===== config.mk =====
export PLATFORM = asap7
export DESIGN_NAME = mem_access_unit
export DESIGN_NICKNAME = d
export VERILOG_FILES = /design/src/rtl/mips_mem_pkg.sv /design/src/rtl/mem_lane_merge.sv /design/src/rtl/mem_access_unit.sv
export SDC_FILE = /design/constraint.sdc
export NUM_CORES = 1
export LEC_CHECK = 0
export ABC_AREA = 1
export BUFFER_PORTS_ARGS = -buffer_cell BUFx2_ASAP7_75t_R
export CAP_MARGIN = 20
export CORE_UTILIZATION = 55
export CORNER = TC
export CTS_CLUSTER_DIAMETER = 50
export DETAILED_ROUTE_END_ITERATION = 12
export PLACE_DENSITY = 0.82
export SYNTH_ARGS = -nofsm -noshare
export SYNTH_HDL_FRONTEND = slang
export SYNTH_HIERARCHICAL = 1
export SYNTH_MINIMUM_KEEP_SIZE = 0
export SYNTH_SLANG_ARGS = --single-unit

===== constraint.sdc =====
# times in ps, capacitances in fF
create_clock -name Clk -period 392 [get_ports Clk]
set_input_delay 78.4 -clock Clk [delete_from_list [all_inputs] [get_ports Clk]]
set_output_delay 78.4 -clock Clk [all_outputs]
set_load 10 [all_outputs]

===== src/rtl/mips_mem_pkg.sv =====
// Shared encodings for the MEM-stage load/store initiator: access sizes,
// controller states and byte-lane geometry of the big-endian memory word.
package mips_mem_pkg;

  localparam int WORD_W = 32;
  localparam int HALF_W = 16;
  localparam int BYTE_W = 8;
  localparam int LANES  = WORD_W / BYTE_W;

  localparam logic [1:0] SIZE_BYTE = 2'b00;
  localparam logic [1:0] SIZE_HALF = 2'b01;
  localparam logic [1:0] SIZE_WORD = 2'b10;
  localparam logic [1:0] SIZE_RSVD = 2'b11;

  typedef enum logic [1:0] {
    ST_IDLE,
    ST_READ,
    ST_WRITE,
    ST_RESP
  } state_t;

  // Reserved size and naturally misaligned halfwords/words are refused.
  function automatic logic access_fault(input logic [1:0] size, input logic [1:0] offset);
    case (size)
      SIZE_BYTE: access_fault = 1'b0;
      SIZE_HALF: access_fault = offset[0];
      SIZE_WORD: access_fault = |offset;
      default:   access_fault = 1'b1;
    endcase
  endfunction

endpackage


===== src/rtl/mem_lane_merge.sv =====
// Big-endian lane logic: extracts/extends load data from a memory word and
// merges sub-word store data into the old word for read-modify-write.
module mem_lane_merge
  import mips_mem_pkg::*;
(
  input  logic [WORD_W-1:0] word_i,
  input  logic [WORD_W-1:0] data_i,
  input  logic [1:0]        offset_i,
  input  logic [1:0]        size_i,
  input  logic              signed_i,
  output logic [WORD_W-1:0] load_o,
  output logic [WORD_W-1:0] store_o
);

  logic [BYTE_W-1:0] lane [LANES];
  logic [BYTE_W-1:0] byte_sel;
  logic [HALF_W-1:0] half_sel;

  // Lane 0 is the most significant byte.
  for (genvar gi = 0; gi < LANES; gi++) begin : g_lane
    localparam int         HI  = WORD_W - 1 - gi * BYTE_W;
    localparam logic [1:0] IDX = 2'(gi);
    logic              hit;
    logic [BYTE_W-1:0] new_byte;

    assign lane[gi] = word_i[HI -: BYTE_W];
    assign hit = (size_i == SIZE_WORD)
              || (size_i == SIZE_BYTE && offset_i == IDX)
              || (size_i == SIZE_HALF && offset_i[1] == IDX[1]);
    assign new_byte = (size_i == SIZE_WORD)                ? data_i[HI -: BYTE_W] :
                      (size_i == SIZE_HALF && !IDX[0])     ? data_i[HALF_W-1:BYTE_W] :
                                                             data_i[BYTE_W-1:0];
    assign store_o[HI -: BYTE_W] = hit ? new_byte : lane[gi];
  end

  always_comb begin
    byte_sel = lane[offset_i];
    half_sel = offset_i[1] ? {lane[2], lane[3]} : {lane[0], lane[1]};
    case (size_i)
      SIZE_BYTE: load_o = {{(WORD_W-BYTE_W){signed_i & byte_sel[BYTE_W-1]}}, byte_sel};
      SIZE_HALF: load_o = {{(WORD_W-HALF_W){signed_i & half_sel[HALF_W-1]}}, half_sel};
      default:   load_o = word_i;
    endcase
  end

endmodule


===== src/rtl/mem_access_unit.sv =====
// Load/store initiator between the MEM stage and a word-wide memory; sub-word
// stores are done as read-modify-write, misaligned requests never touch memory.
module mem_access_unit
  import mips_mem_pkg::*;
#(
  parameter int READ_LATENCY = 1
) (
  input  logic        Clk,
  input  logic        Reset,
  input  logic        req_valid,
  output logic        req_ready,
  input  logic        req_write,
  input  logic [1:0]  req_size,
  input  logic        req_signed,
  input  logic [31:0] req_addr,
  input  logic [31:0] req_wdata,
  output logic        resp_valid,
  output logic [31:0] resp_rdata,
  output logic        resp_err,
  output logic [31:0] Address,
  output logic [31:0] writeData,
  output logic        writeEnable,
  input  logic [31:0] MemData
);

  localparam int              CNT_W    = (READ_LATENCY > 1) ? $clog2(READ_LATENCY) : 1;
  localparam logic [CNT_W-1:0] CNT_LAST = CNT_W'(READ_LATENCY - 1);

  state_t            state_q, state_d;
  logic [CNT_W-1:0]  cnt_q, cnt_d;
  logic              write_q, write_d;
  logic              signed_q, signed_d;
  logic              err_q, err_d;
  logic [1:0]        size_q, size_d;
  logic [1:0]        off_q, off_d;
  logic [31:0]       wdata_q, wdata_d;
  logic [31:0]       addr_q, addr_d;
  logic [31:0]       wr_word_q, wr_word_d;
  logic [31:0]       rdata_q, rdata_d;
  logic [31:0]       load_word;
  logic [31:0]       store_word;

  mem_lane_merge u_merge (
    .word_i   (MemData),
    .data_i   (wdata_q),
    .offset_i (off_q),
    .size_i   (size_q),
    .signed_i (signed_q),
    .load_o   (load_word),
    .store_o  (store_word)
  );

  always_ff @(posedge Clk) begin
    if (Reset) begin
      state_q   <= ST_IDLE;
      cnt_q     <= '0;
      write_q   <= 1'b0;
      signed_q  <= 1'b0;
      err_q     <= 1'b0;
      size_q    <= SIZE_BYTE;
      off_q     <= 2'b00;
      wdata_q   <= '0;
      addr_q    <= '0;
      wr_word_q <= '0;
      rdata_q   <= '0;
    end else begin
      state_q   <= state_d;
      cnt_q     <= cnt_d;
      write_q   <= write_d;
      signed_q  <= signed_d;
      err_q     <= err_d;
      size_q    <= size_d;
      off_q     <= off_d;
      wdata_q   <= wdata_d;
      addr_q    <= addr_d;
      wr_word_q <= wr_word_d;
      rdata_q   <= rdata_d;
    end
  end

  always_comb begin
    state_d   = state_q;
    cnt_d     = cnt_q;
    write_d   = write_q;
    signed_d  = signed_q;
    err_d     = err_q;
    size_d    = size_q;
    off_d     = off_q;
    wdata_d   = wdata_q;
    addr_d    = addr_q;
    wr_word_d = wr_word_q;
    rdata_d   = rdata_q;
    case (state_q)
      ST_IDLE: begin
        if (req_valid) begin
          write_d  = req_write;
          signed_d = req_signed;
          size_d   = req_size;
          off_d    = req_addr[1:0];
          wdata_d  = req_wdata;
          cnt_d    = '0;
          rdata_d  = '0;
          err_d    = 1'b0;
          // Faulting requests leave the memory-side registers untouched.
          if (access_fault(req_size, req_addr[1:0])) begin
            err_d   = 1'b1;
            state_d = ST_RESP;
          end else begin
            addr_d = {req_addr[31:2], 2'b00};
            if (req_write && req_size == SIZE_WORD) begin
              wr_word_d = req_wdata;
              state_d   = ST_WRITE;
            end else begin
              state_d = ST_READ;
            end
          end
        end
      end
      ST_READ: begin
        if (cnt_q == CNT_LAST) begin
          if (write_q) begin
            wr_word_d = store_word;
            state_d   = ST_WRITE;
          end else begin
            rdata_d = load_word;
            state_d = ST_RESP;
          end
        end else begin
          cnt_d = cnt_q + 1'b1;
        end
      end
      ST_WRITE: state_d = ST_RESP;
      ST_RESP:  state_d = ST_IDLE;
      default:  state_d = ST_IDLE;
    endcase
  end

  assign req_ready   = (state_q == ST_IDLE);
  assign resp_valid  = (state_q == ST_RESP);
  assign writeEnable = (state_q == ST_WRITE);
  assign resp_rdata  = (state_q == ST_RESP) ? rdata_q : '0;
  assign resp_err    = (state_q == ST_RESP) & err_q;
  assign Address     = addr_q;
  assign writeData   = wr_word_q;

endmodule


===== asap7_excerpts/config.mk =====
# From asap7/config.mk (excerpt)
# A value set with ?= is a default, which the design's own settings replace.
export DONT_USE_CELLS          = *x1p*_ASAP7* *xp*_ASAP7*
export DONT_USE_CELLS          += SDF* ICG*
export PLACE_DENSITY ?= 0.60
export MIN_ROUTING_LAYER       ?= M2
export MIN_CLK_ROUTING_LAYER   ?= M4
export MAX_ROUTING_LAYER       ?= M7

===== asap7_excerpts/tech.lef =====
# From asap7/lef/asap7_tech_1x_201209.lef (excerpt)
LAYER M2
  TYPE ROUTING ;
  DIRECTION HORIZONTAL ;
  WIDTH 0.018 ;
  PITCH 0.045 0.036 ;
END M2
LAYER M3
  TYPE ROUTING ;
  DIRECTION VERTICAL ;
  PITCH 0.036 ;
  WIDTH 0.018 ;
END M3
LAYER M4
  TYPE ROUTING ;
  DIRECTION HORIZONTAL ;
  PITCH 0.048 ;
  WIDTH 0.024 ;
END M4
LAYER M5
  TYPE ROUTING ;
  DIRECTION VERTICAL ;
  PITCH 0.048 ;
  WIDTH 0.024 ;
END M5
LAYER M6
  TYPE ROUTING ;
  DIRECTION HORIZONTAL ;
  PITCH 0.064 ;
  WIDTH 0.032 ;
END M6
LAYER M7
  TYPE ROUTING ;
  DIRECTION VERTICAL ;
  PITCH 0.064 ;
  WIDTH 0.032 ;
  TYPE ROUTING ;
  DIRECTION VERTICAL ;
END M7
# From asap7/lef/asap7sc7p5t_28_R_1x_220121a.lef (excerpt)
SITE asap7sc7p5t
  CLASS CORE ;
  SIZE 0.054 BY 0.270 ;
END asap7sc7p5t

===== asap7_excerpts/setRC.tcl =====
# From asap7/setRC.tcl (excerpt)
# kohm/um and fF/um, for estimates until the routed wires are extracted.
set_layer_rc -layer M2 -resistance 4.62311E-02 -capacitance 1.84542E-01
set_layer_rc -layer M3 -resistance 3.63251E-02 -capacitance 1.53955E-01
set_layer_rc -layer M4 -resistance 2.03083E-02 -capacitance 1.89434E-01
set_layer_rc -layer M5 -resistance 1.93005E-02 -capacitance 1.71593E-01
set_layer_rc -layer M6 -resistance 1.18619E-02 -capacitance 1.76146E-01
set_layer_rc -layer M7 -resistance 1.25311E-02 -capacitance 1.47030E-01
set_wire_rc -signal -resistance 3.23151E-02 -capacitance 1.73323E-01
set_wire_rc -clock -resistance 5.13971E-02 -capacitance 1.44549E-01

===== asap7_excerpts/cells.lib =====
/* Excerpt of the cell library that the flow read, with its values unchanged. Cells: for some kinds
   of gate, the type with the most instances after synthesis (run 1). Some cells of the worst setup
   path after synthesis (run 1) are included. Some of that path's arcs have their delay table, with
   only the index points near the path's slews and loads. Units and nominal conditions, the same in
   each file, are given once. Other cells, attributes and tables are omitted. */
/* asap7/lib/NLDM/asap7sc7p5t_AO_RVT_TT_nldm_211120.lib.gz */
library (asap7sc7p5t_AO_RVT_TT_nldm_211120) {
  delay_model : table_lookup;
  capacitive_load_unit (1,ff);
  leakage_power_unit : "1pW";
  time_unit : "1ps";
  voltage_unit : "1V";
  nom_temperature : 25;
  nom_voltage : 0.7;
  operating_conditions (PVT_0P7V_25C) {
    process : 1;
    temperature : 25;
    voltage : 0.7;
  }
  lu_table_template (delay_template_7x7_x1) {
    variable_1 : input_net_transition;
    variable_2 : total_output_net_capacitance;
  }
  cell (AOI21x1_ASAP7_75t_R) {
    area : 0.11664;
    leakage_power () {
      value : 126.959;
    }
    pin (Y) {
      direction : output;
      function : "(!A1 * !B) + (!A2 * !B)";
      timing () {
        related_pin : "A1";
        timing_sense : negative_unate;
        timing_type : combinational;
        cell_rise (delay_template_7x7_x1) {
          index_1 ("20, 40");
          index_2 ("0.36, 0.72");
          values ( \
            "11.3523, 13.1862", \
            "14.0244, 16.2676" \
          );
        }
      }
    }
    pin (A1) {
      direction : input;
      capacitance : 1.11252;
    }
    pin (A2) {
      direction : input;
      capacitance : 0.963289;
    }
    pin (B) {
      direction : input;
      capacitance : 1.13437;
    }
  }
}
/* asap7/lib/NLDM/asap7sc7p5t_INVBUF_RVT_TT_nldm_220122.lib.gz */
library (asap7sc7p5t_INVBUF_RVT_TT_nldm_211120) {
  lu_table_template (delay_template_7x7_x1) {
    variable_1 : input_net_transition;
    variable_2 : total_output_net_capacitance;
  }
  cell (BUFx12f_ASAP7_75t_R) {
    area : 0.26244;
    pin (Y) {
      direction : output;
      function : "A";
      timing () {
        related_pin : "A";
        timing_sense : positive_unate;
        timing_type : combinational;
        cell_rise (delay_template_7x7_x1) {
          index_1 ("20, 40, 80");
          index_2 ("5.76, 11.52, 23.04");
          values ( \
            "20.194, 22.7676, 27.2723", \
            "25.062, 27.7024, 32.2982", \
            "31.7529, 34.5034, 39.1339" \
          );
        }
      }
    }
    pin (A) {
      direction : input;
      capacitance : 2.34288;
    }
  }
  cell (INVx1_ASAP7_75t_R) {
    area : 0.04374;
    leakage_power () {
      value : 51.1588;
    }
    pin (Y) {
      direction : output;
      function : "!A";
      timing () {
        related_pin : "A";
        timing_sense : negative_unate;
        timing_type : combinational;
        cell_fall (delay_template_7x7_x1) {
          index_1 ("5, 10, 20");
          index_2 ("0.72, 1.44, 2.88");
          values ( \
            "6.00518, 8.39622, 13.0781", \
            "7.71302, 10.1596, 14.8368", \
            "10.1061, 13.3743, 18.4017" \
          );
        }
      }
    }
    pin (A) {
      direction : input;
      capacitance : 0.619928;
    }
  }
}
/* asap7/lib/NLDM/asap7sc7p5t_OA_RVT_TT_nldm_211120.lib.gz */
library (asap7sc7p5t_OA_RVT_TT_nldm_211120) {
  cell (OAI21x1_ASAP7_75t_R) {
    area : 0.11664;
    leakage_power () {
      value : 140.085;
    }
    pin (Y) {
      direction : output;
      function : "(!A1 * !A2) + (!B)";
    }
    pin (A1) {
      direction : input;
      capacitance : 1.1124;
    }
    pin (A2) {
      direction : input;
      capacitance : 0.952497;
    }
    pin (B) {
      direction : input;
      capacitance : 1.25069;
    }
  }
}
/* asap7/lib/NLDM/asap7sc7p5t_SEQ_RVT_TT_nldm_220123.lib */
library (asap7sc7p5t_SEQ_RVT_TT_nldm_220123) {
  cell (DFFHQNx1_ASAP7_75t_R) {
    area : 0.2916;
    leakage_power () {
      value : 229.737;
    }
    pin (QN) {
      direction : output;
      function : "IQN";
    }
    pin (CLK) {
      direction : input;
      capacitance : 0.474736;
    }
    pin (D) {
      direction : input;
      capacitance : 0.558822;
    }
    ff (IQN,IQNN) {
      clocked_on : "CLK";
      next_state : "!D";
    }
  }
}
/* asap7/lib/NLDM/asap7sc7p5t_SIMPLE_RVT_TT_nldm_211120.lib.gz */
library (asap7sc7p5t_SIMPLE_RVT_TT_nldm_211120) {
  lu_table_template (delay_template_7x7_x1) {
    variable_1 : input_net_transition;
    variable_2 : total_output_net_capacitance;
  }
  cell (NAND2x1_ASAP7_75t_R) {
    area : 0.08748;
    leakage_power () {
      value : 91.2355;
    }
    pin (Y) {
      direction : output;
      function : "(!A) + (!B)";
    }
    pin (A) {
      direction : input;
      capacitance : 0.990183;
    }
    pin (B) {
      direction : input;
      capacitance : 0.990331;
    }
  }
  cell (NAND2x2_ASAP7_75t_R) {
    area : 0.1458;
    pin (Y) {
      direction : output;
      function : "(!A) + (!B)";
      timing () {
        related_pin : "B";
        timing_sense : negative_unate;
        timing_type : combinational;
        cell_rise (delay_template_7x7_x1) {
          index_1 ("5, 10, 20");
          index_2 ("5.76, 11.52");
          values ( \
            "17.5814, 29.141", \
            "19.2224, 30.8196", \
            "22.8014, 34.3481" \
          );
        }
      }
    }
    pin (A) {
      direction : input;
      capacitance : 1.92205;
    }
    pin (B) {
      direction : input;
      capacitance : 2.03952;
    }
  }
}

### Word-level counts from Yosys, hierarchy flattened

Cells that the tools add are included.

* memory bits (read-only): 0
* memory bits (writable): 0
* memories: 0
* word-level logic and storage cells: 99
* bits in registers: 136
* latch bits: 0

* reductions and logical operators: 27
* add/subtract/negate cells: 1
* div/mod/pow operators: 0
* equality and inequality tests: 16
* multiply operators: 0
* magnitude comparators: 1
* mux-type cells: 37
* shifts and indexed selects: 0
* bitwise logic cells: 6

Operator list (number)
* $mux 32: 9
* $pmux 32 s2: 3
* $mux 8: 10
* $bmux 8 s2: 1
* $mux 16: 1
* $eq 2x2->1 const B: 6
* $ne 2x2->1 const B: 5
* $eq 2x1->1 const B: 4
* $logic_not 2->1: 4
* $logic_or 1x1->1: 8
* $mux 2: 4
* $pmux 2 s4: 1
* $logic_and 1x1->1: 7
* $mux 1: 6
* $reduce_and 2->1: 3
* $reduce_and 6->1: 1
* $reduce_and 4->1: 1
* $and 1x1->1: 3
* $ge 3x3->1 const B: 1
* $not 2->3: 1
* $pmux 1 s3: 1
* $reduce_and 3->1: 1
* $ne 2x1->1 const B: 1
* $not 1->1: 2
* other kinds (4): 4

### Longest topological paths before layout

Gate-level depths: netlist (run 1).

* depth in word-level cells: 9
* depth in mapped cells: 14
* gate-level depth less buffers: 11

### Cells and area by module

Netlist (run 1), hierarchy kept.

Modules (own cells, without submodules)
* mem_access_unit: cells an instance 787, times used 1, area each 99.086 µm²
* mem_lane_merge: cells an instance 308, times used 1, area each 30.414 µm²

### Worst setup path after synthesis (run 1)

No wires, ideal clock.

* kind: register to register
* start point: register size_q[1]
* end point: register wr_word_q[29], in the netlist writeData[29]
* slack: 73.3 ps
* stages on the path, launching flop included: 14
* arrival: 297.2 ps
* cell sequence: DFFHQNx1 INVx1 BUFx12f INVx8 NAND2x2 NOR2x2 NOR2x2 BUFx12f NAND2x2 OAI21x1 INVx1 OAI21x1 NAND3x1 AOI21x1

* longest elaborated chain between the ends: 8

Ends and longest elaborated chain
* from (decl): RTL line mem_access_unit.sv:34 `logic [1:0] size_q, size_d;`
* from (signal assigned): RTL line mem_access_unit.sv:72 `size_q <= size_d;`
* branches (longest 4 deep; another with $mux 8)
* $mux 8 *: RTL line mem_lane_merge.sv:33 `assign store_o[HI -: BYTE_W] = hit ? new_byte : lane[gi];`
* net store_word[29]: RTL line mem_access_unit.sv:41 `logic [31:0] store_word;`
* $mux 32 *: RTL line mem_access_unit.sv:121 `if (write_q) begin`
* $mux 32 *: RTL line mem_access_unit.sv:120 `if (cnt_q == CNT_LAST) begin`
* $pmux 32 s2 *: RTL line mem_access_unit.sv:93 `case (state_q)`
* to (signal assigned): RTL line mem_access_unit.sv:76 `wr_word_q <= wr_word_d;`
* to (decl): RTL line mem_access_unit.sv:38 `logic [31:0] wr_word_q, wr_word_d;`

Mark *: on every way through the listed nets, which the timed path passes. The select of a mux whose other input is x is not followed.
A chain may end at the register's enable or synchronous reset.

### Worst setup path in the final report (run 1)

* start point: register state_q[1]
* end point: output port resp_rdata[4]

* longest elaborated chain between the ends: 2

Ends and longest elaborated chain
* from (decl): RTL line mem_access_unit.sv:29 `state_t state_q, state_d;`
* from (signal assigned): RTL line mem_access_unit.sv:67 `state_q <= state_d;`
* $eq 2x2->1: RTL line mem_access_unit.sv:141 `assign resp_rdata = (state_q == ST_RESP) ? rdata_q : '0;`
* $mux 32: RTL line mem_access_unit.sv:141
* to (decl): RTL line mem_access_unit.sv:18 `output logic [31:0] resp_rdata,`

No other way between the ends.

### Use of the excerpt's cells after synthesis (run 1)

Cells by type
* INVx1: number 203, total area 8.879 µm²
* OAI21x1: number 136, total area 15.863 µm²
* DFFHQNx1: number 135, total area 39.366 µm²
* NAND2x1: number 114, total area 9.973 µm²
* AOI21x1: number 88, total area 10.264 µm²
* NAND2x2: number 7, total area 1.021 µm²
* BUFx12f: number 6, total area 1.575 µm²
* other types (21): number 406, total area 42.559 µm²
* all cells: number 1095, total area 129.500 µm²

### Slew, load and delay along the worst setup path after synthesis (run 1)

No wires, ideal clock.

* kind: register to register
* clock arrival at the launching flip-flop: 0.0 ps

Arc by arc
* DFFHQNx1: pins CLK->QN, edge in and out rise->fall, input slew 0.0 ps, fanout 1, load capacitance 0.62 fF, arc delay 42.9 ps
* INVx1: pins A->Y, edge in and out fall->rise, input slew 17.9 ps, fanout 2, load capacitance 2.89 fF, arc delay 20.4 ps
* BUFx12f: pins A->Y, edge in and out rise->rise, input slew 28.8 ps, fanout 8, load capacitance 11.50 fF, arc delay 24.9 ps
* INVx8: pins A->Y, edge in and out rise->fall, input slew 14.4 ps, fanout 4, load capacitance 5.04 fF, arc delay 8.3 ps
* NAND2x2: pins B->Y, edge in and out fall->rise, input slew 8.4 ps, fanout 10, load capacitance 10.52 fF, arc delay 28.3 ps
* NOR2x2: pins B->Y, edge in and out rise->fall, input slew 53.2 ps, fanout 10, load capacitance 12.02 fF, arc delay 41.5 ps
* NOR2x2: pins A->Y, edge in and out fall->rise, input slew 50.7 ps, fanout 7, load capacitance 8.28 fF, arc delay 34.5 ps
* BUFx12f: pins A->Y, edge in and out rise->rise, input slew 45.0 ps, fanout 10, load capacitance 12.98 fF, arc delay 29.1 ps
* NAND2x2: pins B->Y, edge in and out rise->fall, input slew 16.2 ps, fanout 1, load capacitance 1.25 fF, arc delay 9.2 ps
* OAI21x1: pins B->Y, edge in and out fall->rise, input slew 10.1 ps, fanout 1, load capacitance 0.62 fF, arc delay 7.4 ps
* INVx1: pins A->Y, edge in and out rise->fall, input slew 14.8 ps, fanout 1, load capacitance 1.10 fF, arc delay 10.3 ps
* OAI21x1: pins A1->Y, edge in and out fall->rise, input slew 11.2 ps, fanout 1, load capacitance 1.21 fF, arc delay 14.2 ps
* NAND3x1: pins C->Y, edge in and out rise->fall, input slew 22.7 ps, fanout 1, load capacitance 1.11 fF, arc delay 13.5 ps
* AOI21x1: pins A1->Y, edge in and out fall->rise, input slew 21.9 ps, fanout 1, load capacitance 0.56 fF, arc delay 12.6 ps

* arrival: 297.2 ps
* data required time: 370.5 ps
* slack: 73.3 ps

==> out/qor.yml, run 1 <==
status:
  outcome: "complete, no violations"
finish:
  drive_above_1_share_pct: 33.6
  syn_to_final_growth_pct: 14.7
  final_core_utilization_pct: 64.3
  design_area_um2: 149
  multi_input_area_um2: 72.9
  final_cell_mix: "INVx1, BUFx2, OAI21x1, DFFHQNx1, NAND2x1"
  nFillCells: 1215
  seqCellArea_um2: 39.4
  layout_commonest_cell: "INVx1"
  fin_nets: 1364
  diodes: 0
placed_design:
  dp_slack_ps: 24.9
  placed_cell_area_um2: 142
  portBuffers: 200
  hpwl_um: 2180
  gp_congestion: 0.598
route:
  routedWlPerCell_um: 2.04
  drt_iter0_markers: 160
  drc: 0
  m2_length_um: 986
  wl_m3_um: 1360
  m4_length_um: 376
  via_per_inst: 6.93
  antenna_left: 0
  drtPass1Iterations: 4
  dr_total_vias: 9608
  routed_wl_um: 2830
sta:
  slew_headroom_pct: 18.9
  tightest_slew_ps: 260
  finClkSkew_ps: 4.54
  rsz0062_at_grt: "no"
  fmax_mhz: 2640
  setup_viol: 0
  setup_ws_ps: 12.9
  fin_crit_ps: 379
  tns_ps: 0
  finalHoldViolCount: 0
  timing.final.crit_share_pct: 96.7
  slew_violations: 0
clock_network:
  cts_buffers: 17
  h-tree-depth: 4
  clock_latency_ps: 83
  path_clk_slew_ps: 16
  clock-root-buffer: "BUFx4"
  cts_hold_buf: 0
  cts.path.max_buffers: 2
  clock_sinks: 135
  cts_tree: "done"
grt:
  grt_pass1_vias: 8839
  grt-ovfl-total: 0
  grt_max_degree: 96
  grt_pass1_wl_um: 4470
  grt_util_all_layers_pct: 11.5
floorplanning:
  dieArea_um2: 301
  io_pins: 203
  start_util_pct: 56.0
  die_x_um: 17.3
  core-area_um2: 231
  core.rowCount: 56
  fp.dieH_um: 17.3
yosys:
  ys_seq_elements: 135
  netlist_area_um2: 130
  ys_top_cells_by_area: "DFFHQNx1, OAI21x1, OA21x2"
  yosys.area.top_type: "DFFHQNx1"
  ys_seq_area_share_pct: 30.4
  yosys_warnings: 33
  synth_cell_types: 28
  syn_avg_cell_area_um2: 0.118
  synth_top_area_share_pct: 30.4
  netlist_instances: 1095
worst_setup_path:
  end_kind: "output pin"
  cp-startpoint: "state_q[1]"
  start_kind: "register"
  r2r-start: "state_q[1]"
  crit_fanout: 34
  critical_path_class: "reg -> out"
  ff2ff_path_depth: 7
  critPathRequiredTime_ps: 314
  crit_arrival_ps: 301
pwr:
  cellLeakagePower_nw: 133
  fin_total_pwr_mw: 1.61
  max-vdd-ir-drop_v: 0.00394
  power_density_mw_per_mm2: 10800
min_path:
  whs_path_depth: 2
  hold_path.class: "in -> reg"
  hold_start: "req_addr[18]"
job:
  cap_violations: 0
-- worst max-delay path: stages, from the launching register on --
cell and delay [ps]:
DFFHQNx2 74, NOR2x1 18, BUFx4f 35, AND2x2 35, BUFx2 37
-- per-stage QoR --
stage	instances	hold slack, ps
after floorplan	1096	62.6
after global placement	1347	62.5
after detailed placement	1347	63.0
after CTS	1379	15.2
after global routing	1386	12.0
final	1386	16.9
-- routing by layer --
metal / up-vias / share of wire, % / GRT usage (%)
M1: 3839 / - / -
M2: 5028 / 35 / 25.1
M3: 627 / 48 / 22.4
M4: 114 / 13 / 5.38
M5: 0 / 4.0 / 3.53
M6: 0 / 0 / 0
M7: - / 0 / 0
-- final timing paths --
check | endpoint | slack [ps]
setup / recovery | resp_rdata[4] | 13
hold / removal | Address[18] | 17
setup reg to reg | rdata_q[7] | 18
hold reg to reg | writeData[30] | 62
-- registers in the layout (all words and copies together) (netlist names) --
name and cells:
Address 30, err_q 1, off_q 2, rdata_q 32
signed_q 1, size_q 2, state_q 2, wdata_q 32
writeData 32, write_q 1
-- Yosys cell counts --
library cell / instances
AND2x2: 36
AND2x4: 1
AND3x1: 26
AO21x1: 4
AOI21x1: 88
AOI22x1: 41
BUFx12f: 6
BUFx2: 47
BUFx3: 17
BUFx4: 2
BUFx4f: 5
BUFx5: 2
BUFx6f: 3
DFFHQNx1: 135
INVx1: 203
INVx2: 3
INVx4: 1
INVx8: 1
NAND2x1: 114
NAND2x2: 7
NAND3x1: 40
NOR2x1: 42
NOR2x2: 7
OA211x2: 1
OA21x2: 109
OAI21x1: 136
OR3x1: 17
TIELOx1: 1
-- power by group --
part           total (mW)  internal [mW]  leakage (nW)  switching, mW
combinational       0.643          0.198          94.3          0.444
sequential          0.494          0.477          30.1         0.0166
clock               0.474          0.301          8.90          0.174
total                1.61          0.976           133          0.635
-- cells by family (layout without fill, tap and decap cells) --
kind of cell / count (synthesis) / in the layout / synth area share [%]
compound gates: 379 / 379 / 33.7
simple gates: 290 / 290 / 22.5
buf+inv: 290 / 468 / 13.3
flops: 135 / 135 / 30.4
other cells: 1 / 2 / 0.0338
-- timing repair --
item | 4_1_cts | 5_1_grt
gates resized for setup | 0 | 3
endpoints found under the setup margin | 0 | 33
setup buffers | 0 | 7
-- cell type report --
type,instances,share of cell area (%)
clock buffers,26,3.74
multi-input cells,669,49.0
tie cells,2,0.0589
flip-flops and latches,135,26.5
clock inverters,6,0.334
repair buffers,228,11.9
well taps,112,2.20
inverters,208,6.26
Power figures use the tool's default switching activity.
==> run 2: changes to the inputs <==
BUFFER_PORTS_ARGS = -buffer_cell BUFx4_ASAP7_75t_R   (was -buffer_cell BUFx2_ASAP7_75t_R)
==> run 2 against run 1 <==
Effect of this change: first-iteration DRC count grew 14%; utilization rose by 2.9 points; sequential share of layout area decreased by 1.1 points; register-to-register slack improved by 4 ps; sequential power about the same; wire length grew 3.4%; cell area up 4.5%; critical path type unchanged; critical endpoint unchanged; largest cell class unchanged; largest power group unchanged.
==> out/qor.yml, run 2 (same netlist as run 1, synthesis figures left out) <==
worst_setup_path:
  crit_arrival_ps: 298  # was 301 ps
  crit_fanout: 31  # was 34
  critical_path_class: "reg -> out"  # unchanged
  cpLargestDelayFamily: "flip-flops"  # unchanged
  path_buf_inv: 2  # unchanged
  crit_slowest_cell: "DFFHQNx2"  # unchanged
  start_kind: "register"  # unchanged
  reg2reg_slack_ps: 22  # was 18 ps
  crit_chain: "NOR2x1, BUFx6f, AND2x2, BUFx4"  # was NOR2x1, BUFx4f, AND2x2, BUFx2
  end_kind: "output pin"  # unchanged
  critPathRequiredTime_ps: 314  # about the same
  slowest_delay_ps: 74  # about the same
route:
  drt_iter0_markers: 182  # was 160
  via_per_inst: 6.99  # was 6.93
  dr_total_vias: 9687  # was 9,608
  drtPass1Iterations: 4  # unchanged
  routedWlPerCell_um: 2.11  # was 2.04 um
  antenna_left: 0  # unchanged
  drc: 0  # unchanged
  routed_wl_um: 2930  # was 2830 um
grt:
  grt-ovfl-total: 0  # unchanged
  grt_max_degree: 62  # was 96
  grt_pass1_wl_um: 4570  # was 4470 um
  grt_pass1_vias: 8876  # was 8,839
  grt_util_all_layers_pct: 11.9  # was 11.5%
pwr:
  power_density_mw_per_mm2: 10800  # about the same
  cellLeakagePower_nw: 148  # was 133 nW
  max-vdd-ir-drop_v: 0.00389  # was 0.00394 V
sta:
  timing.final.crit_share_pct: 96.0  # was 96.7%
  finClkSkew_ps: 5.02  # was 4.54 ps
  finalHoldViolCount: 0  # unchanged
  slew_violations: 0  # unchanged
  setup_viol: 0  # unchanged
  tns_ps: 0  # unchanged
  fin_crit_ps: 376  # was 379 ps
  fmax_mhz: 2660  # was 2640 MHz
  slew_headroom_pct: 48.6  # was 18.9%
  tightest_slew_ps: 164  # was 260 ps
  whs_ps: 24.2  # was 16.9 ps
  rsz0062_at_grt: "no"  # unchanged
floorplanning:
  io_pins: 203  # unchanged
  core.rowCount: 56  # unchanged
  start_util_pct: 56.0  # unchanged
  dieArea_um2: 301  # unchanged
  core-area_um2: 231  # unchanged
  die_x_um: 17.3  # unchanged
  fp.dieH_um: 17.3  # unchanged
placed_design:
  gp_congestion: 0.592  # was 0.598
  portBuffers: 200  # unchanged
  hpwl_um: 2270  # was 2180 um
finish:
  diodes: 0  # unchanged
  final_cell_mix: "INVx1, BUFx4, OAI21x1, DFFHQNx1, NAND2x1"  # was INVx1, BUFx2, OAI21x1, DFFHQNx1, NAND2x1
  drive_above_1_share_pct: 33.6  # unchanged
  nFillCells: 1184  # was 1,215
  multi_input_area_um2: 72.9  # unchanged
  syn_to_final_growth_pct: 19.8  # was 14.7%
  seqCellArea_um2: 39.4  # unchanged
  layout_commonest_cell: "INVx1"  # unchanged
  fin_nets: 1364  # unchanged
clock_network:
  cts_hold_buf: 0  # unchanged
  clock_sinks: 135  # unchanged
  h-tree-depth: 4  # unchanged
  clock_latency_ps: 84  # was 83 ps
  cts.path.max_buffers: 2  # unchanged
  clock-root-buffer: "BUFx4"  # unchanged
  path_clk_slew_ps: 17  # was 16 ps
  cts_buffers: 17  # unchanged
  cts_tree: "done"  # unchanged
job:
  cap_violations: 0  # unchanged
min_path:
  hold_path.class: "in -> reg"  # unchanged
status:
  outcome: "complete, no violations"  # unchanged
[run 2: cell types whose count changed in the layout (fill, tap and decap cells not counted), sizes merged]
| cell | before | now |
|---|---|---|
| CKINVDC | 0 | 1 |
| INV | 214 | 213 |
[run 2: path summary, 6_finish.rpt]
path / from / endpoint / cells after the start
max: state_q[1] / resp_rdata[4] / 4
min: req_addr[28] / Address[28] / 2
max reg2reg: size_q[0] / writeData[26] / 10
min reg2reg: writeData[1] / writeData[1] / 3
[run 2: layer usage]
| layer | vias to the layer above | wire length (um) | track usage [%] |
|---|---|---|---|
| M7 | - | 0 | 0 |
| M6 | 0 | 0 | 0 |
| M5 | 0 | 112 | 3.60 |
| M4 | 119 | 363 | 5.15 |
| M3 | 633 | 1440 | 23.3 |
| M2 | 5096 | 1020 | 26.3 |
| M1 | 3839 | - | - |
[run 2: cell type report]
cell class	instances	share of cell area (%)
multi-input combinational	669	46.9
sequential	135	25.4
timing repair buffer	228	15.0
inverter	208	5.99
clock buffer	26	3.96
tap	112	2.10
clock inverter	6	0.536
tie	2	0.0564
[run 2: per-stage QoR]
stage          utilization [%]  power [mW]  cells  cell area [um^2]  worst slack [ps]
6_report                  67.2        1.68   1386               155              15.8
5_1_grt                   67.2        1.73   1386               155              7.70
4_1_cts                   66.9        1.68   1381               155              3.97
3_5_place_dp              63.9        1.16   1349               148              23.4
3_3_place_gp              63.9        1.16   1349               148              32.0
2_1_floorplan                -        1.08   1096               130              73.3
[run 2: power by group]
part           total [mW]  switching (mW)  internal, mW
clock network       0.526           0.184         0.342
registers           0.494          0.0166         0.477
logic               0.663           0.445         0.217
total                1.68           0.646          1.04
[run 2: repair_timing]
item / in CTS / in global routing
resized for setup: 1 / 3
setup endpoints to repair: 16 / 34
pin swaps: 0 / 1
endpoints found under the hold margin: 0 / 0
setup buffers: 0 / 5
==> run 3: changes to the inputs <==
ABC_AREA = 0   (was 1)
==> run 3 against run 2 <==
Effect of this change: clock skew down 0.13 ps; sequential share of layout area up 2.2 points; utilization up 1.2 points; critical path depth unchanged; first-iteration DRC count up 22%; area after synthesis down 9.2%; sequential power down 0.8%; flip-flop and latch count unchanged; final cell count down 12%.
==> out/qor.yml, run 3 <==
worst_setup_path:
  cp-startpoint: "state_q[0]"  # was state_q[1]
  ff2ff_path_depth: 8  # was 10
  critPathRequiredTime_ps: 314  # about the same
  crit_fanout: 17  # was 31
  r2r_end: "writeData[17]"  # was writeData[26]
  critical_path_class: "reg -> out"  # unchanged
  end_kind: "output pin"  # unchanged
  setup.worst_path.end: "resp_rdata[12]"  # was resp_rdata[4]
  r2r-start: "size_q[1]"  # was size_q[0]
  reg2reg_slack_ps: 44  # was 22 ps
  crit_arrival_ps: 296  # was 298 ps
  start_kind: "register"  # unchanged
grt:
  grt-ovfl-total: 0  # unchanged
  grt_pass1_wl_um: 4520  # was 4570 um
  grt_pass1_vias: 8499  # was 8,876
  grt_max_degree: 72  # was 62
  grt_util_all_layers_pct: 12.7  # was 11.9%
route:
  m2_length_um: 1100  # was 1020 um
  routedWlPerCell_um: 2.42  # was 2.11 um
  drtPass1Iterations: 6  # was 4
  wl_m3_um: 1350  # was 1440 um
  via_per_inst: 7.62  # was 6.99
  antenna_left: 0  # unchanged
  m4_length_um: 325  # was 363 um
  routed_wl_um: 2940  # was 2930 um
  dr_total_vias: 9245  # was 9,687
  drt_iter0_markers: 222  # was 182
  drc: 0  # unchanged
placed_design:
  placed_cells: 1180  # was 1,349
  dp_slack_ps: 59.4  # was 23.4 ps
  gp_congestion: 0.622  # was 0.592
  hpwl_um: 2120  # was 2270 um
  portBuffers: 200  # unchanged
  placed_cell_area_um2: 136  # was 148 um^2
clock_network:
  cts_tree: "done"  # unchanged
  cts_buffers: 17  # unchanged
  clock_sinks: 135  # unchanged
  clock-root-buffer: "BUFx4"  # unchanged
  clock_latency_ps: 84  # about the same
  path_clk_slew_ps: 16  # was 17 ps
  cts_hold_buf: 0  # unchanged
  h-tree-depth: 4  # unchanged
  cts.path.max_buffers: 2  # unchanged
finish:
  drive_above_1_share_pct: 46.5  # was 33.6%
  fin_nets: 1198  # was 1,364
  syn_to_final_growth_pct: 21.3  # was 19.8%
  final_cell_mix: "BUFx4, DFFHQNx1, INVx1, AND2x2, OA211x2"  # was INVx1, BUFx4, OAI21x1, DFFHQNx1, NAND2x1
  design_area_um2: 143  # was 155 um^2
  diodes: 0  # unchanged
  instances_no_fill: 1214  # was 1,386
  layout_commonest_cell: "BUFx4"  # was INVx1
  final_core_utilization_pct: 68.4  # was 67.2%
pwr:
  fin_total_pwr_mw: 1.42  # was 1.68 mW
  power_density_mw_per_mm2: 9970  # was 10,800 mW/mm^2
  max-vdd-ir-drop_v: 0.00387  # was 0.00389 V
  cellLeakagePower_nw: 138  # was 148 nW
status:
  outcome: "complete, no violations"  # unchanged
sta:
  slew_violations: 0  # unchanged
  tns_ps: 0  # unchanged
  rsz0062_at_grt: "no"  # unchanged
  finalHoldViolCount: 0  # unchanged
  fin_crit_ps: 375  # was 376 ps
  whs_ps: 34.4  # was 24.2 ps
  setup_ws_ps: 17.3  # was 15.8 ps
  tightest_slew_ps: 173  # was 164 ps
  timing.final.crit_share_pct: 95.6  # was 96.0%
  finClkSkew_ps: 4.90  # was 5.02 ps
  setup_viol: 0  # unchanged
  fmax_mhz: 2670  # was 2660 MHz
  slew_headroom_pct: 46.1  # was 48.6%
yosys:
  netlist_instances: 934  # was 1,095
  synth_xor_xnor_area_share_pct: 0.285  # was 0%
  yosys_warnings: 33  # unchanged
  ys_top_cells_by_area: "DFFHQNx1, OA211x2, AOI221x1"  # was DFFHQNx1, OAI21x1, OA21x2
  ys_seq_elements: 135  # unchanged
  ys_seq_area_share_pct: 33.5  # was 30.4%
  synth.most_common_cell: "DFFHQNx1"  # was INVx1
  async_reset_ff_share_pct: 0  # unchanged
  yosys.area_share.adder_pct: 0  # unchanged
  syn_avg_cell_area_um2: 0.126  # was 0.118 um^2
  synth-compound-area-share_pct: 30.9  # was 33.7%
  synth_comb_area_leader: "compound AO/OA/AOI/OAI gates"  # unchanged
  synth_ff_type: "DFFHQNx1"  # unchanged
  yosys.area_share.simple_pct: 24.8  # was 22.5%
  yosys-top-cells-count: "DFFHQNx1, INVx1, AND2x2"  # was INVx1, OAI21x1, DFFHQNx1
  synth_cell_types: 37  # was 28
  synth_top_area_share_pct: 33.5  # was 30.4%
  netlist_area_um2: 118  # was 130 um^2
  yosys.area.top_type: "DFFHQNx1"  # unchanged
floorplanning:
  start_util_pct: 56.4  # was 56.0%
  dieArea_um2: 276  # was 301 um^2
  io_pins: 203  # unchanged
  core-area_um2: 209  # was 231 um^2
  core.rowCount: 53  # was 56
  die_x_um: 16.6  # was 17.3 um
  fp.dieH_um: 16.6  # was 17.3 um
min_path:
  hold_path.class: "in -> reg"  # unchanged
job:
  cap_violations: 0  # unchanged
run 3: cell types whose count changed in the layout (fill, tap and decap cells not counted), sizes merged, moves of 45 or more:
cell and delta:
OAI21 -134, INV -92, AOI21 -87, OA211 +70
OA21 -65, NAND2 -53, AND2 +45
run 3: power by group:
part	switching [mW]	internal, mW
logic	0.268	0.188
clock network	0.186	0.291
registers	0.0241	0.466
total	0.478	0.945
run 3: cell type report:
cell class	instances	area, um^2
clock buffers	24	5.23
clock inverters	8	1.02
fillers	1093	66.0
inverters	114	5.07
multi-input cells	600	65.9
flip-flops and latches	135	39.4
well taps	106	3.09
tie cells	2	0.0875
repair buffers	225	22.9
run 3: timing repair:
item | CTS | global route
gates resized for setup | 3 | 0
setup buffers | 0 | 2
setup endpoints to repair | 27 | 17
run 3: worst min-delay path by stage:
stage                        from            end  cells past startpoint
floorplan           writeData[10]  writeData[10]                      1
global placement    writeData[27]  writeData[27]                      1
detailed placement  writeData[21]  writeData[21]                      1
CTS                    req_signed       signed_q                      2
global route        req_wdata[11]    wdata_q[11]                      2
finish                 req_signed       signed_q                      2
run 3: worst max-delay path: stages (launching register included):
cell      delay [ps]
DFFHQNx2          73
OR2x6             40
BUFx4f            39
NOR2x1            15
BUFx4             37
run 3: cells by family after synthesis:
logic type	after synthesis
xor gates and xnor gates	2
AOI/OAI and AO/OA	271
other	1
and+or+nand+nor	327
DFF	135
buffers and inverters	198
run 3: routing by layer:
metal	GRT usage [%]	part of all wire, %
M7	0	0
M6	0	0
M5	5.04	5.9
M4	3.84	11
M3	23.6	46
M2	30.0	37
